### src/rtl/hardware_transmitter.sv
// Serial line transmitter: start bit, MSB-first payload, optional even parity, stop bits.
// Define HW_TX_PARITY_EN to insert a one-bit-period parity slot between payload and stop.
module hardware_transmitter #(
    parameter int DATA_WIDTH      = 8,
    parameter int SAMPLES_PER_BIT = 10,
    parameter int STOP_BITS       = 1
) (
    input  logic                  clk,
    input  logic                  rst,
    input  logic [DATA_WIDTH-1:0] din_data,
    input  logic                  din_valid,
    output logic                  din_ready,
    output logic                  dout,
    output logic                  busy
);

    localparam int CNT_W = $clog2(SAMPLES_PER_BIT);
    localparam int BIT_W = $clog2(DATA_WIDTH + STOP_BITS + 1);

    localparam logic [2:0] ST_IDLE   = 3'd0;
    localparam logic [2:0] ST_START  = 3'd1;
    localparam logic [2:0] ST_DATA   = 3'd2;
    localparam logic [2:0] ST_STOP   = 3'd3;
`ifdef HW_TX_PARITY_EN
    localparam logic [2:0] ST_PARITY = 3'd4;
`endif

    localparam logic [CNT_W-1:0] CNT_LAST  = CNT_W'(SAMPLES_PER_BIT - 1);
    localparam logic [BIT_W-1:0] DATA_LAST = BIT_W'(DATA_WIDTH - 1);
    localparam logic [BIT_W-1:0] STOP_LAST = BIT_W'(STOP_BITS - 1);

    logic [2:0]            state_q, state_d;
    logic [CNT_W-1:0]      cnt_q, cnt_d;
    logic [BIT_W-1:0]      bit_q, bit_d;
    logic [DATA_WIDTH-1:0] shift_q, shift_d;
    logic                  dout_q, dout_d;
    logic                  busy_q, busy_d;
    logic                  ready_q, ready_d;
`ifdef HW_TX_PARITY_EN
    logic                  parity_q, parity_d;
`endif

    always_comb begin
        state_d  = state_q;
        cnt_d    = cnt_q;
        bit_d    = bit_q;
        shift_d  = shift_q;
        dout_d   = dout_q;
        busy_d   = busy_q;
        ready_d  = ready_q;
`ifdef HW_TX_PARITY_EN
        parity_d = parity_q;
`endif
        if (state_q == ST_IDLE) begin
            // Outputs are registered on the accept edge so the start bit begins immediately.
            if (din_valid && ready_q) begin
                state_d  = ST_START;
                cnt_d    = '0;
                bit_d    = '0;
                shift_d  = din_data;
                dout_d   = 1'b1;
                busy_d   = 1'b1;
                ready_d  = 1'b0;
`ifdef HW_TX_PARITY_EN
                parity_d = ^din_data;
`endif
            end else begin
                dout_d  = 1'b0;
                busy_d  = 1'b0;
                ready_d = 1'b1;
            end
        end else if (cnt_q != CNT_LAST) begin
            cnt_d = cnt_q + CNT_W'(1);
        end else begin
            cnt_d = '0;
            case (state_q)
                ST_START: begin
                    state_d = ST_DATA;
                    bit_d   = '0;
                    dout_d  = shift_q[DATA_WIDTH-1];
                    shift_d = shift_q << 1;
                end
                ST_DATA: begin
                    if (bit_q == DATA_LAST) begin
                        bit_d   = '0;
`ifdef HW_TX_PARITY_EN
                        state_d = ST_PARITY;
                        dout_d  = parity_q;
`else
                        state_d = ST_STOP;
                        dout_d  = 1'b0;
`endif
                    end else begin
                        bit_d   = bit_q + BIT_W'(1);
                        dout_d  = shift_q[DATA_WIDTH-1];
                        shift_d = shift_q << 1;
                    end
                end
`ifdef HW_TX_PARITY_EN
                ST_PARITY: begin
                    state_d = ST_STOP;
                    bit_d   = '0;
                    dout_d  = 1'b0;
                end
`endif
                ST_STOP: begin
                    if (bit_q == STOP_LAST) begin
                        state_d = ST_IDLE;
                        bit_d   = '0;
                        dout_d  = 1'b0;
                        busy_d  = 1'b0;
                        ready_d = 1'b1;
                    end else begin
                        bit_d = bit_q + BIT_W'(1);
                    end
                end
                default: begin
                    state_d = ST_IDLE;
                    dout_d  = 1'b0;
                    busy_d  = 1'b0;
                    ready_d = 1'b0;
                end
            endcase
        end
    end

    always_ff @(posedge clk or negedge rst) begin
        if (!rst) begin
            state_q  <= ST_IDLE;
            cnt_q    <= '0;
            bit_q    <= '0;
            shift_q  <= '0;
            dout_q   <= 1'b0;
            busy_q   <= 1'b0;
            ready_q  <= 1'b0;
`ifdef HW_TX_PARITY_EN
            parity_q <= 1'b0;
`endif
        end else begin
            state_q  <= state_d;
            cnt_q    <= cnt_d;
            bit_q    <= bit_d;
            shift_q  <= shift_d;
            dout_q   <= dout_d;
            busy_q   <= busy_d;
            ready_q  <= ready_d;
`ifdef HW_TX_PARITY_EN
            parity_q <= parity_d;
`endif
        end
    end

    assign dout      = dout_q;
    assign busy      = busy_q;
    assign din_ready = ready_q;

endmodule
### config.mk
export PLATFORM = ihp-sg13g2
export DESIGN_NAME = hardware_transmitter
export DESIGN_NICKNAME = d
export VERILOG_FILES = /design/src/rtl/hardware_transmitter.sv
export SDC_FILE = /design/constraint.sdc
export NUM_CORES = 1
export LEC_CHECK = 0
export BUFFER_PORTS_ARGS = -buffer_cell sg13g2_buf_4
export CORE_UTILIZATION = 45
export DETAILED_ROUTE_END_ITERATION = 8
export PLACE_DENSITY = 0.7
export SYNTH_ARGS = -nofsm -noshare
export SYNTH_HDL_FRONTEND = slang
export SYNTH_SLANG_ARGS = --single-unit
### constraint.sdc
create_clock -name clk -period 1.29 [get_ports clk]
set_input_delay 0.129 -clock clk [delete_from_list [all_inputs] [get_ports clk]]
set_output_delay 0.129 -clock clk [all_outputs]
set_load 0.05 [all_outputs]
* Word level (Yosys, flattened, before mapping) *
Index checks and enable logic that the tools add are counted.

storage, ports and cells
  flip-flop bits (word level) = 22
  input bits = 11
  output and inout bits = 3
  word-level logic and storage cells = 64

operators by class
  add/sub/neg operators = 2
  equal/unequal tests = 11
  muxes and demuxes = 33
  reductions and logical operators = 11

operator list
  cell                                                                    count
  8-bit two-way mux                                                       4
  4-bit two-way mux                                                       7
  8-bit case mux with 2 select lines                                      1
  3-bit two-way mux                                                       5
  4-bit case mux with 3 select lines                                      1
  1-bit two-way mux                                                       11
  3-bit != test (second input constant)                                   3
  3-bit case mux with 3 select lines                                      1
  4-bit by 1-bit adder with 4-bit output (second input constant)          2
  4-bit AND reduction                                                     2
  3-bit by 2-bit equality test with 1-bit output (second input constant)  2
  3-bit AND reduction                                                     2
  4-bit by 3-bit equality test with 1-bit output (second input constant)  1
  4-bit logical NOT                                                       1
  2-bit by 1-bit != test with 1-bit output (second input constant)        2
  4-bit != test (second input constant)                                   1
  1-bit case mux with 2 select lines                                      2
  4-bit nonzero test                                                      1
  3-bit by 1-bit equality test with 1-bit output (second input constant)  1
  3-bit logical NOT                                                       1
  1-bit case mux with 3 select lines                                      1
  3-bit nonzero test                                                      1
  2-bit != test (second input constant)                                   1
  2-bit AND reduction                                                     1
  2 further kinds                                                         2

* Depth between registers and ports, before layout *
Gate-level depths: netlist of run 1.

  depth in word-level cells = 5
  depth in mapped cells = 6
  mapped depth without buffers = 4

* Least setup slack after synthesis of run 1 *
OpenSTA, ideal clock, no wires.

  path kind = reg2reg
  start point = reg ready_q, in the netlist din_ready
  end point = reg shift_q[7]
  setup time = 0.122 ns
  arrival time = 0.909 ns
  slack = 0.259 ns
  cell stages (with the launch flop) = 6
  clock period less this slack = 1.031 ns
  cell sequence = dfrbpq_1 -> and2_1 -> and2_2 -> a221oi_1 -> buf_4 -> mux2_1

between the ends
  cells in the longest elaborated chain, start to end = 3

RTL lines
  element                                             RTL line  RTL
  start: declaration                                  38        logic ready_q, ready_d;
  start signal: assignment                            146       ready_q <= ready_d;
  1-bit logical AND                                   56        if (din_valid && ready_q) begin
  2-bit by 1-bit != test with 1-bit output (no line)  --
  4-bit AND reduction (no line)                       --
  end signal: assignment                              143       shift_q <= shift_d;
  end: declaration                                    35        logic [DATA_WIDTH-1:0] shift_q, shift_d;

No other way between the ends.
A chain may end at the register's enable or synchronous reset.

* Worst setup path in the final report of run 1 *
  start point = reg cnt_q[0]
  end point = reg bit_q[3]

between the ends
  cells in the longest elaborated chain, start to end = 3

RTL lines
  element                        RTL line  RTL
  start: declaration             33        logic [CNT_W-1:0] cnt_q, cnt_d;
  start signal: assignment       141       cnt_q <= cnt_d;
  4-bit != test                  72        end else if (cnt_q != CNT_LAST) begin
  2-bit != test (no line)        --
  3-bit AND reduction (no line)  --
  end signal: assignment         142       bit_q <= bit_d;
  end: declaration               34        logic [BIT_W-1:0] bit_q, bit_d;

No other way between the ends.

==> results.md, run 1 <==
- Status: complete, no violations
- Metal3 wire len: 1.43 mm
- Routed vias/inst: 6.51
- WL Metal4: 75 µm
- Multiplexer share of the synthesized area: 12.6%
- Tap cells: 0
- Metal2 WL: 1.81 mm
- I/O Buffers: 13
- Die height: 104 µm
- Pin count of the biggest net entering global routing: 9
- Worst-Skew Late Latency: 0.19 ns
- Power, Total: 1.09 mW
- CP startpoint kind: flip-flop
- Worst Skew: 0.00664 ns
- FF-to-FF End: bit_q[3]
- Antenna violations before repair: 0
- Final instance area: 2380 µm²
- DIE WIDTH: 104 µm
- Root Buffer: buf_2
- Largest family of logic cells by synthesized area: simple AND/OR/NAND/NOR gates
- Worst Path Class, Setup: reg2reg
- Longest Clk Path Bufs: 2
- Routed WL per cell: 23.2 µm
- Cell variety after synth: 26
- Stages on worst setup path: 4
- Grt ovf: 0
- Crit path max-delay cell type: dfrbpq_1
- Synth Cell Area: 2160 µm²
- Setup_tns: 0 ns
- Sequential share of the synthesized area: 47.7%
- Antenna-violating nets left: 0
- Max-cap violations: 0
- Max-fanout violation count: 0
- Critical path buffers and inverters: 0
- Hpwl dp: 2.54 mm
- Syn nets: 130
- Power density over cell area: 460 nW/µm²
- Synthesized flop and latch total: 21
- Filler cells: 235
- Core Area: 4410 µm²
- R2r startpoint: cnt_q[0]
- Routability cong.: 0.481
- Total Die Area: 10900 µm²
- Comb pwr share: 2.4%
- Multi-input gate area: 1010 µm²
- Final setup fails: 0
- Class of the worst hold path: in2async
- Pins over their slew limit: 0
- Worst Setup SP: cnt_q[0]
- Most common cell after layout, fill and taps aside: dfrbpq_1
- H-tree depth: 2
- FMAX: 904 MHz
- Simple-Gate Fraction of Synth Area: 19.3%
- Rel. slew slack: 90.1%
- Nature of the critical path endpoint: flip-flop
- Internal: 946 µW
- Clock Sinks: 21
- CP Data Arrival Time: 1.18 ns
- RSZ-0062 raised after global routing: false
- Clock power share: 20.2%
- Worst EP required: 1.36 ns
- R2r setup slk: 0.18 ns
- Reg2Reg Depth: 4
- Final Routed Wirelength: 3.34 mm
- VDD IR-drop max: 2.55 mV
- Average size of a mapped cell: 18.1 µm²
- Register area: 1030 µm²
- Syn Inst Count: 119
- Clock transition at path regs: 0.07 ns
- NetSw: 148 µW
- Warnings from Yosys: 1
- Final min period: 1.11 ns
- Xor and xnor area share after synthesis: 0%
- Slowest Stage Delay on Critical Path: 0.27 ns
- Detailed Routing Iterations Pass 1: 4
- CTS Buf Count: 5
- Starting DRC count in detailed routing: 81
- Power share of the sequential group: 77.3%
- Residual DRC: 0
- Area grow syn2layout: 10.3%
- Most common cell type on the critical path: nand4_1
- Most frequent cells in the layout: dfrbpq_1, o21ai_1, mux2_1
- Vias in the first global route: 956
- Nets: 154
- Worst path cell trace: nor2b_2 -> nand4_1 -> or4_1 -> nand4_1
- Leakage power total: 142 nW
- Initial Utilization: 48.9%
- Vias: 937
- Number of cell rows: 17
- Number of diodes: 0
- Final Hold Viols: 0
- Placed inst area: 2310 µm²
- Final Cycle Share: 85.8%
- Critical path's top delay family: simple AND/OR/NAND/NOR gates
- Compound-Gate Fraction of Synth Area: 14.7%
- CTS tree: built
- Slew @ Worst Pin: 0.249 ns
- Crit Path Max Fanout: 8
- Crit path to: bit_q[3]
- Sw Share: 13.5%
- First-pass GRT wire length: 5.63 mm
- Fraction of layout cells with a size suffix above 1: 20.1%
- Ports: 14
- Overall routing resource usage: 4.78%
cell usage after synthesis:
cell	number	area, µm²
a21o_1	3	38.1
buf_4	3	43.5
and2_1	5	45.4
or2_1	1	9.07
dfrbpq_1	21	1030
nand2b_2	2	29.0
mux2_1	15	272
nor4_2	1	21.8
nand3_1	2	18.1
o21ai_1	16	145
a21oi_1	6	54.4
nor2b_1	2	18.1
nor3_1	2	18.1
or3_1	2	25.4
buf_16	1	45.4
inv_1	6	32.7
a22oi_1	2	21.7
nand4_1	4	43.5
nor2b_2	3	38.1
or4_1	1	14.5
a21oi_2	1	14.5
nand2_1	9	65.3
nor2_1	5	36.3
nor2_2	2	21.8
and2_2	1	10.9
a221oi_1	3	43.5
cells by family (layout without fill, tap and decap cells):
family	after synthesis	in the layout
AND/OR/NAND/NOR	42	42
AO/OA/AOI/OAI	31	31
flip-flops	21	21
multiplexers	15	15
buffers and inverters	10	35
registers in the layout, indices dropped and copies added, names as in the netlist:
signal and cells:
bit_q 4, busy 1, cnt_q 4, din_ready 1
dout 1, shift_q 8, state_q 2
final cells by class:
class | instances | share of cell area (%)
flip-flops and latches | 21 | 43.3
inverters | 6 | 1.37
multi-input cells | 88 | 42.3
repair buffers | 21 | 10.5
clock inverters | 3 | 0.687
clock buffers | 5 | 1.91
routing by layer:
metal | vias up | share of wire, % | track usage, %
Metal1 | 488 | - | -
Metal2 | 428 | 54 | 12.9
Metal3 | 18 | 43 | 7.00
Metal4 | 3 | 2.2 | 0
Metal5 | - | 0.75 | 0
worst min path at each step:
stage | depth (start not counted) | end | startpoint | slack (ns)
final | 1 | shift_q[1] | rst | 0.13
after global routing | 1 | shift_q[1] | rst | 0.11
after CTS | 1 | shift_q[1] | rst | 0.12
after detailed placement | 1 | shift_q[0] | shift_q[0] | 0.31
after global placement | 1 | shift_q[5] | shift_q[5] | 0.31
after floorplan | 0 | bit_q[0] | rst | 0.23
metrics by stage:
stage / cells / hold WS [ns] / worst slack, ns / util, %
global route: 144 / 0.105 / 0.0813 / 53.9
finish: 144 / 0.133 / 0.183 / 53.9
global placement: 136 / 0.309 / 0.161 / 52.4
floorplan: 119 / 0.226 / 0.259 / -
detailed placement: 136 / 0.310 / 0.134 / 52.4
CTS: 144 / 0.125 / 0.0974 / 53.8
repair_timing:
action | in CTS | in global routing
hold buffers | 0 | 0
gates resized for setup | 0 | 1
setup buffers | 0 | 0
setup endpoints to repair | 0 | 7
worst register-to-register path: stages (launching register included):
cell and delay [ns]:
dfrbpq_1 0.27, nor2b_2 0.16, nand4_1 0.26, or4_1 0.24, nand4_1 0.06
power groups by stage:
stage	Sequential [mW]	Clock, mW	Combinational (mW)
CTS	0.845	0.229	0.0268
finish	0.846	0.221	0.0264
global placement	0.860	0	0.0263
detailed placement	0.860	0	0.0268
floorplan	0.861	0	0.00115
global route	0.843	0.258	0.0288
Power figures use the tool's default switching activity.
==> inputs of run 2 (changes only) <==
Settings changed: PLACE_DENSITY 0.7 to default, PLACE_DENSITY_LB_ADDON from default to 0.08, RECOVER_POWER from default to 100.
Clock period 1.29 ns to 1.1 ns, I/O delays scaled along.
==> results.md, run 2 (same netlist as run 1, synthesis figures left out) <==
- Status: complete, no violations
- Final Util: 55.1% (+1.2 points)
- Routability cong.: 0.461 (-4.2%)
- Most common cell after layout, fill and taps aside: buf_1
- Initial Utilization: 48.9% (unchanged)
- Pins over their slew limit: 0 (unchanged)
- Overall routing resource usage: 5.00% (+0.21 points)
- H-tree depth: 2 (unchanged)
- Power density over cell area: 536 nW/µm² (+16%)
- Ports: 14 (unchanged)
- Max-cap violations: 0 (unchanged)
- Routed vias/inst: 6.35 (-2.4%)
- Nets: 163 (+5.8%)
- First-pass GRT wire length: 5.84 mm (+3.7%)
- CTS tree: built
- Final Routed Wirelength: 3.60 mm (+7.8%)
- Vias in the first global route: 988 (+3.3%)
- Non-Filler Instances: 153 (+6.3%)
- I/O Buffers: 13 (unchanged)
- Final min period: 1.05 ns (-0.0610 ns)
- Vias: 972 (+3.7%)
- FMAX: 956 MHz (+5.8%)
- Slowest Stage Delay on Critical Path: 0.21 ns (-0.06 ns)
- Clock Sinks: 21 (unchanged)
- Most frequent cells in the layout: buf_1, o21ai_1, dfrbpq_1
- VDD IR-drop max: 4.74 mV (+86%)
- Residual DRC: 0 (unchanged)
- Clock transition at path regs: 0.07 ns (about the same)
- Rel. slew slack: 91.0% (+0.91 points)
- Leakage power total: 136 nW (-4.1%)
- Detailed Routing Iterations Pass 1: 4 (unchanged)
- Placed inst area: 2360 µm² (+2.1%)
- Crit path max-delay cell type: dfrbpq_2
- Max reg flops: 8 (unchanged)
- Longest Clk Path Bufs: 2 (unchanged)
- Area grow syn2layout: 12.7%
- Pin count of the biggest net entering global routing: 9 (unchanged)
- # placed instances: 140 (+2.9%)
- Antenna-violating nets left: 0 (unchanged)
- Final Hold Viols: 0 (unchanged)
- RSZ-0062 raised after global routing: true
- Final instance area: 2430 µm² (+2.2%)
- Fraction of layout cells with a size suffix above 1: 20.3% (+0.12 points)
- Max-fanout violation count: 0 (unchanged)
- CP Data Arrival Time: 1.13 ns (-0.05 ns)
- Core Area: 4410 µm² (unchanged)
- Power, Total: 1.30 mW (+19%)
- CP startpoint kind: flip-flop
- Nature of the critical path endpoint: flip-flop
- Worst Path Class, Setup: reg2reg
- Root Buffer: buf_2
- Tap cells: 0 (unchanged)
- Crit Path Max Fanout: 8 (unchanged)
- Worst path cell trace: nor2b_2 -> a21oi_2 -> a221oi_1 -> buf_4 -> mux2_1
- Number of cell rows: 17 (unchanged)
- DIE WIDTH: 104 µm (unchanged)
- Worst-Skew Late Latency: 0.20 ns (about the same)
- Biggest register: shift_q
- Die height: 104 µm (unchanged)
- Slew @ Worst Pin: 0.227 ns (-0.0227 ns)
- Final setup fails: 0 (unchanged)
- Hpwl dp: 2.61 mm (+2.9%)
- Worst EP required: 1.19 ns (-0.17 ns)
- Starting DRC count in detailed routing: 98 (+21%)
- Grt ovf: 0 (unchanged)
- Number of diodes: 0 (unchanged)
- Routed WL per cell: 23.5 µm (+1.5%)
- CTS Buf Count: 5 (unchanged)
- Final Cycle Share: 95.0% (+9.3 points)
- Top Registers: shift_q (8), bit_q (4), cnt_q (4)
- Worst Skew: 0.00869 ns (+0.00205 ns)
- Antenna violations before repair: 0 (unchanged)
- Total Die Area: 10900 µm² (unchanged)
- Class of the worst hold path: in2reg
run 2: cell types whose count changed in the layout (fill, tap and decap cells not counted), sizes merged:
cell  delta
buf      +9
run 2: final cells by class:
cell class                 count  area (µm²)
timing repair buffer          30         292
clock buffer                   5        45.4
fill                         248        1980
multi-input combinational     88        1010
sequential                    21        1040
inverter                       6        32.7
clock inverter                 3        16.3
run 2: layer usage:
metal	vias up	track usage [%]	wire [µm]
Metal1	511	-	-
Metal2	441	11.8	1840
Metal3	20	8.55	1680
Metal4	0	0	82
Metal5	-	0	0
run 2: stage by stage:
stage | setup slack, ns | setup TNS (ns) | hold WS, ns
2_1_floorplan | 0.0692 | 0 | 0.207
3_3_place_gp | 0.0548 | 0 | 0.298
3_5_place_dp | 0.0209 | 0 | 0.303
4_1_cts | 0.00571 | 0 | 0.100
5_1_grt | -0.0414 | -0.256 | 0.0931
6_report | 0.0545 | 0 | 0.120
run 2: worst max-delay path: cells and delay by family (launching register included):
family / cells / cell delay [ns]
multiplexers: 1 / 0.16
buffers and inverters: 1 / 0.17
AND/OR/NAND/NOR: 1 / 0.14
flip-flops: 1 / 0.21
AO/OA/AOI/OAI: 2 / 0.25
run 2: timing repair:
| action | CTS | global route |
|---|---|---|
| endpoints found under the setup margin | 0 | 10 |
| hold buffers | 0 | 0 |
| setup buffers | 0 | 5 |
| resized for setup | 0 | 6 |
run 2: final timing paths:
path | cells after the start | to | from | slack [ns]
min | 3 | shift_q[0] | din_data[0] | 0.12
min in group asynchronous | 1 | shift_q[2] | rst | 0.21
max | 5 | shift_q[6] | bit_q[2] | 0.05
max in group asynchronous | 2 | shift_q[6] | rst | 0.59
min reg2reg | 1 | shift_q[0] | shift_q[0] | 0.32
max reg2reg | 5 | shift_q[6] | bit_q[2] | 0.05
run 2: power by group:
group / switching [mW] / internal (mW) / total, mW
clock network: 0.179 / 0.0993 / 0.279
logic: 0.0132 / 0.0170 / 0.0302
registers: 0 / 0.993 / 0.993
==> inputs of run 3 (changes only) <==
--- a/config.mk
+++ b/config.mk
@@ -7,5 +7,5 @@
 export LEC_CHECK = 0
 export BUFFER_PORTS_ARGS = -buffer_cell sg13g2_buf_4
-export CORE_UTILIZATION = 45
+export CORE_UTILIZATION = 50
 export DETAILED_ROUTE_END_ITERATION = 8
 export PLACE_DENSITY_LB_ADDON = 0.08
==> constraint.sdc (replaced) <==
create_clock -name clk -period 1.1 [get_ports clk]
set_input_delay 0.165 -clock clk [delete_from_list [all_inputs] [get_ports clk]]
set_output_delay 0.165 -clock clk [all_outputs]
set_load 0.05 [all_outputs]
==> results.md, run 3 (same netlist as run 1, synthesis figures left out) <==
- Root Buffer: buf_2
- Antenna-violating nets left: 0 (unchanged)
- Final Hold Viols: 0 (unchanged)
- Core Area: 4190 µm² (-4.9%)
- H-tree depth: 2 (unchanged)
- Final Util: 57.0% (+1.9 points)
- Power density over cell area: 542 nW/µm² (+1.1%)
- Final setup fails: 0 (unchanged)
- Initial Utilization: 51.4% (+2.5 points)
- Max-fanout violation count: 0 (unchanged)
- VDD IR-drop max: 11.3 mV (+140%)
- Routability cong.: 0.467 (+1.4%)
- Routed vias/inst: 6.34 (-0.13%)
- Residual DRC: 0 (unchanged)
- CP Data Arrival Time: 1.11 ns (-0.02 ns)
- Clock Sinks: 21 (unchanged)
- Critical path buffers and inverters: 1 (unchanged)
- Crit path max-delay cell type: dfrbpq_2
- Highest Signal Layer: Metal5
- Final min period: 1.02 ns (-0.0213 ns)
- Worst EP required: 1.18 ns (about the same)
- Rel. slew slack: 90.8% (-0.16 points)
- Ports: 14 (unchanged)
- Most common cell after layout, fill and taps aside: dfrbpq_1
- Detailed Routing Iterations Pass 1: 4 (unchanged)
- Hold WS: 0.193 ns (+0.0732 ns)
- Clock transition at path regs: 0.07 ns (about the same)
- Total Die Area: 10100 µm² (-6.7%)
- Fraction of layout cells with a size suffix above 1: 19.6% (-0.67 points)
- Final Routed Wirelength: 3.49 mm (-3.1%)
- Worst-Skew Late Latency: 0.20 ns (about the same)
- Slowest Stage Delay on Critical Path: 0.23 ns (+0.02 ns)
- CP startpoint kind: flip-flop
- Antenna violations before repair: 0 (unchanged)
- Starting DRC count in detailed routing: 87 (-11%)
- Area grow syn2layout: 10.9%
- Tap cells: 0 (unchanged)
- I/O Buffers: 13 (unchanged)
- Leakage power total: 123 nW (-9.8%)
- Vias in the first global route: 955 (-3.3%)
- Filler cells: 245 (-1.2%)
- Max-cap violations: 0 (unchanged)
- Die height: 101 µm (-3.4%)
- Most frequent cells in the layout: dfrbpq_1, o21ai_1, mux2_1
- Slew @ Worst Pin: 0.231 ns (+0.00403 ns)
- Pin count of the biggest net entering global routing: 9 (unchanged)
- Nature of the critical path endpoint: flip-flop
- WL Metal4: 37 µm (-55%)
- Metal2 WL: 1.93 mm (+5.0%)
- Final Cycle Share: 93.1% (-1.9 points)
- Crit Path Max Fanout: 8 (unchanged)
- Worst path cell trace: and2_1 -> a21oi_2 -> a221oi_1 -> buf_4 -> mux2_1
- Critical path's top delay family: flip-flops
- Longest Clk Path Bufs: 2 (unchanged)
- Vias: 939 (-3.4%)
- Hpwl dp: 2.73 mm (+4.7%)
- Overall routing resource usage: 5.36% (+0.37 points)
- First-pass GRT wire length: 5.86 mm (+0.36%)
- RSZ-0062 raised after global routing: false
- Top Registers: shift_q (8), bit_q (4), cnt_q (4)
- Number of cell rows: 17 (unchanged)
- Number of diodes: 0 (unchanged)
- Routed WL per cell: 23.6 µm (+0.22%)
- DIE WIDTH: 101 µm (-3.4%)
- Grt ovf: 0 (unchanged)
- Setup_tns: 0 ns (unchanged)
- Class of the worst hold path: in2reg
- Biggest register: shift_q
- CTS tree: built
- Worst Path Class, Setup: reg2reg
- Worst Skew: 0.00946 ns (+0.000772 ns)
- Status: complete, no violations
- FMAX: 976 MHz (+2.1%)
- CTS Buf Count: 5 (unchanged)
- Metal3 wire len: 1.52 mm (-9.9%)
- Pins over their slew limit: 0 (unchanged)
- Multi-input gate area: 1010 µm² (unchanged)
- Max reg flops: 8 (unchanged)
- Nets: 158 (-3.1%)
- Register area: 1030 µm² (-0.35%)
-- run 3: changes by cell type in the layout (fill, tap and decap cells not counted), sizes merged --
cell  before  now
buf       35   30
-- run 3: final cells by class --
type	instances	area share, %
flip-flops and latches	21	43.3
inverters	6	1.37
clock inverters	3	0.683
repair buffers	25	10.7
multi-input cells	88	42.1
clock buffers	5	1.90
-- run 3: repair_timing --
action	in CTS	in global routing
endpoints found under the setup margin	0	9
gates resized for setup	0	4
setup buffers	0	0
hold buffers	0	0
-- run 3: metal layers --
| metal | global-route usage, % | up-vias |
|---|---|---|
| Metal1 | - | 498 |
| Metal3 | 8.41 | 14 |
| Metal2 | 13.7 | 425 |
| Metal5 | 0 | - |
| Metal4 | 0 | 2 |
-- run 3: path summary, 6_finish.rpt --
| path | from | to | slack [ns] | cells past startpoint |
|---|---|---|---|---|
| worst max-delay path | bit_q[1] | shift_q[6] | 0.08 | 5 |
| worst min-delay path | din_data[0] | shift_q[0] | 0.19 | 3 |
| worst max register to register | bit_q[1] | shift_q[6] | 0.08 | 5 |
| worst min register to register | shift_q[6] | shift_q[6] | 0.33 | 1 |
| max in group asynchronous | rst | state_q[0] | 0.54 | 2 |
| min in group asynchronous | rst | shift_q[2] | 0.26 | 1 |
-- run 3: metrics by stage --
step | instances | area (µm²) | setup slack, ns | power [mW]
2_1_floorplan | 119 | 2160 | 0.0692 | 1.01
3_3_place_gp | 140 | 2350 | 0.0442 | 1.04
3_5_place_dp | 140 | 2350 | 0.0287 | 1.04
4_1_cts | 148 | 2410 | 0.00803 | 1.30
5_1_grt | 148 | 2390 | 0.00353 | 1.33
6_report | 148 | 2390 | 0.0758 | 1.29
-- run 3: worst reg2reg max path: stages (launching register included) --
cell      delay [ns]
dfrbpq_2        0.23
and2_1          0.12
a21oi_2         0.07
a221oi_1        0.16
buf_4           0.17
mux2_1          0.16
-- run 3: where the power goes --
group	switching, mW	total [mW]	internal, mW
clock network	0.172	0.271	0.0992
registers	0	0.993	0.993
logic	0.0129	0.0299	0.0170
total	0.185	1.29	1.11
